$ cat src/rtl/ssd_accum_min.sv
// ssd_accum_min: accumulates per-candidate sums of squared differences and tracks the minimum SSD per search.
module ssd_accum_min #(
  parameter int N_SAMP = 64,
  parameter int N_CAND = 16,
  parameter int ACC_W  = 22,
  parameter int IDX_W  = 8
) (
  input  logic             clk,
  input  logic             nrst,
  input  logic             start,
  input  logic             din_vld,
  input  logic [15:0]      din,
  output logic             busy,
  output logic             ssd_vld,
  output logic [ACC_W-1:0] ssd,
  output logic [IDX_W-1:0] ssd_idx,
  output logic [ACC_W-1:0] min_ssd,
  output logic [IDX_W-1:0] min_idx,
  output logic             search_done
);
  localparam int SC_W = $clog2(N_SAMP);
  typedef enum logic {IDLE, ACCUM} state_t;
  state_t           state_q, state_d;
  logic [ACC_W-1:0] acc_q, acc_d, ssd_q, ssd_d, min_q, min_d, total;
  logic [SC_W-1:0]  samp_q, samp_d;
  logic [IDX_W-1:0] cand_q, cand_d, ssd_idx_q, ssd_idx_d, min_idx_q, min_idx_d;
  logic             first_q, first_d, busy_q, busy_d, vld_q, vld_d, done_q, done_d, last;
  always_comb begin
    state_d   = state_q;
    acc_d     = acc_q;
    samp_d    = samp_q;
    cand_d    = cand_q;
    first_d   = first_q;
    busy_d    = busy_q;
    ssd_d     = ssd_q;
    ssd_idx_d = ssd_idx_q;
    min_d     = min_q;
    min_idx_d = min_idx_q;
    vld_d     = 1'b0;
    done_d    = 1'b0;
    total     = acc_q + ACC_W'(din);
    last      = samp_q == SC_W'(N_SAMP - 1);
    if (start) begin
      state_d = ACCUM;
      acc_d   = '0;
      samp_d  = '0;
      cand_d  = '0;
      first_d = 1'b1;
      busy_d  = 1'b1;
    end else if (state_q == ACCUM && din_vld) begin
      if (last) begin
        ssd_d     = total;
        ssd_idx_d = cand_q;
        vld_d     = 1'b1;
        first_d   = 1'b0;
        acc_d     = '0;
        samp_d    = '0;
        // strict compare: a tie keeps the earlier candidate
        if (first_q || total < min_q) begin
          min_d     = total;
          min_idx_d = cand_q;
        end
        if (cand_q == IDX_W'(N_CAND - 1)) begin
          done_d  = 1'b1;
          busy_d  = 1'b0;
          state_d = IDLE;
        end else begin
          cand_d = cand_q + 1'b1;
        end
      end else begin
        acc_d  = total;
        samp_d = samp_q + 1'b1;
      end
    end
  end
  always_ff @(posedge clk or negedge nrst) begin
    if (!nrst) begin
      state_q   <= IDLE;
      acc_q     <= '0;
      samp_q    <= '0;
      cand_q    <= '0;
      first_q   <= 1'b0;
      busy_q    <= 1'b0;
      ssd_q     <= '0;
      ssd_idx_q <= '0;
      min_q     <= '0;
      min_idx_q <= '0;
      vld_q     <= 1'b0;
      done_q    <= 1'b0;
    end else begin
      state_q   <= state_d;
      acc_q     <= acc_d;
      samp_q    <= samp_d;
      cand_q    <= cand_d;
      first_q   <= first_d;
      busy_q    <= busy_d;
      ssd_q     <= ssd_d;
      ssd_idx_q <= ssd_idx_d;
      min_q     <= min_d;
      min_idx_q <= min_idx_d;
      vld_q     <= vld_d;
      done_q    <= done_d;
    end
  end
  assign busy        = busy_q;
  assign ssd_vld     = vld_q;
  assign ssd         = ssd_q;
  assign ssd_idx     = ssd_idx_q;
  assign min_ssd     = min_q;
  assign min_idx     = min_idx_q;
  assign search_done = done_q;
endmodule

$ cat config.mk
export PLATFORM = ihp-sg13g2
export DESIGN_NAME = ssd_accum_min
export DESIGN_NICKNAME = d
export VERILOG_FILES = /design/src/rtl/ssd_accum_min.sv
export SDC_FILE = /design/constraint.sdc
export NUM_CORES = 1
export LEC_CHECK = 0
export ABC_AREA = 1
export BUFFER_PORTS_ARGS = -buffer_cell sg13g2_buf_2
export CELL_PAD_IN_SITES_DETAIL_PLACEMENT = 1
export CELL_PAD_IN_SITES_GLOBAL_PLACEMENT = 2
export CORE_ASPECT_RATIO = 2
export CORE_MARGIN = 24
export CORE_UTILIZATION = 37
export DETAILED_ROUTE_END_ITERATION = 7
export PLACE_DENSITY = 0.82
export SLEW_MARGIN = 20
export SYNTH_ARGS = -nofsm -noshare
export SYNTH_HDL_FRONTEND = slang
export SYNTH_SLANG_ARGS = --single-unit
$ cat constraint.sdc
create_clock -name clk -period 3.08 [get_ports clk]
set_input_delay 0.154 -clock clk [delete_from_list [all_inputs] [get_ports clk]]
set_output_delay 0.154 -clock clk [all_outputs]
set_load 0.005 [all_outputs]
-- Word level (Yosys, flattened, before mapping)
Cells that the tools add are included.
W data, S select, Z words.
- flip-flop bits (word level): 100
- bits in latches: 0
- RAM bits: 0
- bits in read-only memories: 0
- input bits: 20
- output and inout bits: 63
- word-level logic and storage cells: 53
- memories: 0
- add/subtract/negate cells: 3
- $mul: 0
- divide/modulo/power cells: 0
- magnitude comparators: 1
- equality and inequality tests: 3
- shift operators: 0
- mux-type cells: 24
- bitwise logic cells: 1
- reductions and logical operators: 10
- operators by type and width (kind ; count):
    $mux W22 ; 3
    $mux W8 ; 4
    $add A22 B16 Y22 ; 1
    $lt A22 B22 Y1 ; 1
    $mux W6 ; 3
    $mux W1 ; 14
    $reduce_and A3 Y1 ; 3
    $add A8 B1 Y8 const B ; 1
    $eq A8 B4 Y1 const B ; 1
    $add A6 B1 Y6 const B ; 1
    $eq A6 B6 Y1 const B ; 1
    $reduce_bool A2 Y1 ; 3
    $reduce_and A4 Y1 ; 1
    $ne A2 B2 Y1 const B ; 1
    $reduce_and A2 Y1 ; 1
    $logic_and A1 B1 Y1 ; 1
    $logic_or A1 B1 Y1 ; 1
    $not A1 Y1 ; 1

-- Depth between registers and ports, before layout
- depth after elaboration: 5
- depth in mapped cells: 33
- gate-level depth less buffers: 32

-- Least setup slack after synthesis
No wires, ideal clock.
- kind: reg2reg
- start point: register acc_q[0]
- end point: register min_q[0] (netlist: min_ssd[0])
- setup time: 0.119 ns
- data arrival time: 2.199 ns
- data required time: 2.961 ns
- slack: 0.762 ns
- stages on the path, launching flop included: 32
- buffers on the path: 1
- clock period less this slack: 2.318 ns
- path through: dfrbpq_1 nand2_2 o21ai_1 nand2_2 nand2_2 nand2_2 nand2_2 nand2_2 nand2_2 nand3_1 nand2_1 nand3_1 nand2_2 nand2_2 nand2_2 nand2_2 nand2_2 nand3_1 nand2_1 nand2_2 nor3_2 nand2_1 xnor2_1 nor2_1 nor2_1 nand2_2 nand2_2 nand2_2 nand2_2 buf_8 nand2_2 nand2_2
- cells in the longest elaborated chain, start to end: 4
- RTL lines (element ; RTL line ; RTL):
    start, declared ; 24 ; logic [ACC_W-1:0] acc_q, acc_d, ssd_q, ssd_d, min_q, min_d, total;
    start signal, assigned ; 79 ; acc_q <= '0;
    start signal, assigned ; 92 ; acc_q <= acc_d;
    $add A22 B16 Y22 (*) ; 41 ; total = acc_q + ACC_W'(din);
    $lt A22 B22 Y1 ; 59 ; if (first_q || total < min_q) begin
    $logic_or A1 B1 Y1 ; 59 ;
    $reduce_and A4 Y1 (no source line) ; n/a ;
    end signal, assigned ; 99 ; min_q <= min_d;
    end, declared ; 24 ;
Every way passes the cells marked *; elsewhere a longest branch is shown, timed or not.
A chain may end at the register's enable or synchronous reset.

-- Worst setup path after layout
- start point: register acc_q[0]
- end point: register min_q[15] (netlist: min_ssd[15])
Same word-level chain as after synthesis.

==> impl_metrics.yaml <==
synth:
  synth_seq_area_share_pct: 51.3
  synthDistinctLibCells: 24
  synth_area_mm2: 0.00956
  synth.most_common_cell: "nand2_1"
  synth_commonest_cells: "113 x nand2_1, 100 x dfrbpq_1, 77 x nand2_2"
  yosysTopAreaCell: "dfrbpq_1"
  synth_area_leaders: "dfrbpq_1 51%, nand2_2 8.8%, nand2_1 8.6%"
  yosys_warnings: 1
  syn_avg_cell_area_um2: 15.2
  synth_flop_cell: "dfrbpq_1"
  postSynthNetCount: 650
  ys_ff_latch: 100
  synth_top_cell_area_share_pct: 51.3
  netlist_instances: 630
worst_setup_path:
  crit_path_start_kind: "register"
  crit_top_cell: "nand2_2"
  crit_slowest_cell: "dfrbpq_1"
  reg2reg_depth: 31
  r2r-start: "acc_q[0]"
  cp_slowest_stage_delay_ns: 0.21
  r2r_slack_ns: 0.32
  worstSetupPathType: "reg -> reg"
  crit_path_max_fanout: 8
  cp-end-kind: "register"
  timing.rr.end: "min_ssd[15]"
  required_ns: 3.27
  cp.arrival_ns: 2.94
finish:
  fin_area_mm2: 0.0113
  syn_to_final_growth_pct: 18.1
  layout.nets: 782
  layout-drive-gt1-share_pct: 23.8
  diodes: 0
timing:
  drv_fanout: 1
  max_freq_mhz: 363
  skew_ns: 0.0136
  fin_crit_sh_pct: 89.5
  slew_headroom_pct: 88.0
  finalSetupViolations: 0
  fin_setup_tns_ns: 0
  hold_viol_final: 0
  fin_crit_ns: 2.76
  slew_violations: 0
  tightestPinTransition_ns: 0.302
route:
  wl_per_cell_um: 27.2
  vias: 4409
  routed_wl_mm: 21.0
  drt-pass1-iter-count: 5
  drt_iter0_markers: 242
  ant_nets: 0
  drc: 0
  via_per_inst: 5.71
placement:
  dp_hpwl_mm: 16.6
  dpl_cell_area_mm2: 0.0104
  portBuffers: 82
  gp_congestion: 0.511
die:
  core_area_mm2: 0.0253
  die_area_mm2: 0.0445
  io_pins: 83
  dieWidth_um: 162
  placementRows: 59
  initial_core_util_pct: 37.8
  die_h_um: 275
  taps: 0
global_routing:
  grt_usage_pct: 6.60
  grt_remaining_overflow: 0
  grt_antenna_before_repair: 0
  grt_pass1_wl_mm: 33.0
  grt_max_degree: 17
  grt_pass1_vias: 4821
power_and_ir_drop:
  fin_total_pwr_uw: 3240
  powerDensity_mw_per_mm2: 288
  p_leak_uw: 0.859
  vdd_drop_max_uv: 4240
clocking:
  cts.sinks: 100
  clockBufferDepth: 2
  clkTransAtPathRegs_ns: 0.03
  clk_latency_ns: 0.31
  tritoncts: "built"
  cts_buffers: 17
  ctsHoldBuffers: 0
  cts_root_buf: "buf_8"
  htreeDepth: 4
status:
  status: "finished, violations left"
  violations: "fanout limit"
job:
  cap_violations: 0
min_path:
  hold_path_class: "in -> async"
worst max-delay path, delay by kind of cell (launching register included):
| kind | cells | cell delay, ns |
|---|---|---|
| AND/OR/NAND/NOR | 27 | 1.85 |
| buffers and inverters | 2 | 0.26 |
| XOR/XNOR | 1 | 0.16 |
| flip-flops | 1 | 0.21 |
| AO/OA/AOI/OAI | 1 | 0.14 |
kinds of logic after synthesis:
logic type	share of synthesized area [%]
AOI/OAI and AO/OA	6.83
xor gates and xnor gates	3.04
DFF	51.3
muxes	2.66
and+or+nand+nor	29.8
buffers and inverters	6.38
cells in the final DEF (no fill, tap or decap), drive strengths merged:
cell type  instances
nand2b            17
a21o               2
nor3               8
a22oi              1
inv               87
mux2              14
nand3             45
buf              148
o21ai             32
nand2            190
nand3b             1
nand4              2
dfrbpq           100
xnor2             14
nor2              60
or2                4
a21oi             36
nor2b              2
and2               3
xor2               6
state kept, by name, summed over array words and instances (netlist names), 6 cells and up:
signal,flops
ssd_idx,8
ssd,22
cand_q,8
acc_q,22
min_idx,8
min_ssd,22
samp_q,6
metal layers:
layer	global-route usage, %	wire (µm)	up-vias
Metal4	0.0100	147	0
Metal5	0	0	-
Metal3	9.16	8500	44
Metal2	18.2	12300	2030
Metal1	-	-	2335
per-stage QoR:
stage          worst slack, ns  cells  hold WS, ns  util, %
3_3_place_gp             0.233    736        0.280     41.2
6_report                 0.325    772       0.0690     44.7
2_1_floorplan            0.762    630        0.251        -
4_1_cts                  0.180    765       0.0611     44.4
5_1_grt               -0.00368    772       0.0501     44.7
3_5_place_dp             0.178    736        0.286     41.2
final cells by class:
| type | instances | area, µm² |
|---|---|---|
| fillers | 1804 | 14000 |
| flip-flops and latches | 100 | 4900 |
| multi-input cells | 437 | 4050 |
| repair buffers | 131 | 1110 |
| clock buffers | 17 | 749 |
| inverters | 75 | 408 |
| clock inverters | 12 | 65.3 |
power breakdown:
| group | internal (µW) | switching [µW] |
|---|---|---|
| logic | 80.7 | 164 |
| registers | 1790 | 13.3 |
| clock network | 790 | 408 |
worst max-delay path by stage:
stage	cells after the start	start	end	slack [ns]
after global routing	29	acc_q[0]	min_idx[3]	-0.004
after detailed placement	32	din[0]	min_ssd[17]	0.18
after floorplan	31	acc_q[0]	min_ssd[0]	0.76
after global placement	32	din[0]	min_idx[5]	0.23
after CTS	31	acc_q[0]	min_ssd[17]	0.18
final	31	acc_q[0]	min_ssd[15]	0.32
what timing repair did:
item / CTS / global route
resized for setup: 0 / 6
endpoints found under the setup margin: 0 / 28
setup buffers: 0 / 7
No activity file was read; power rests on OpenSTA's default activity.
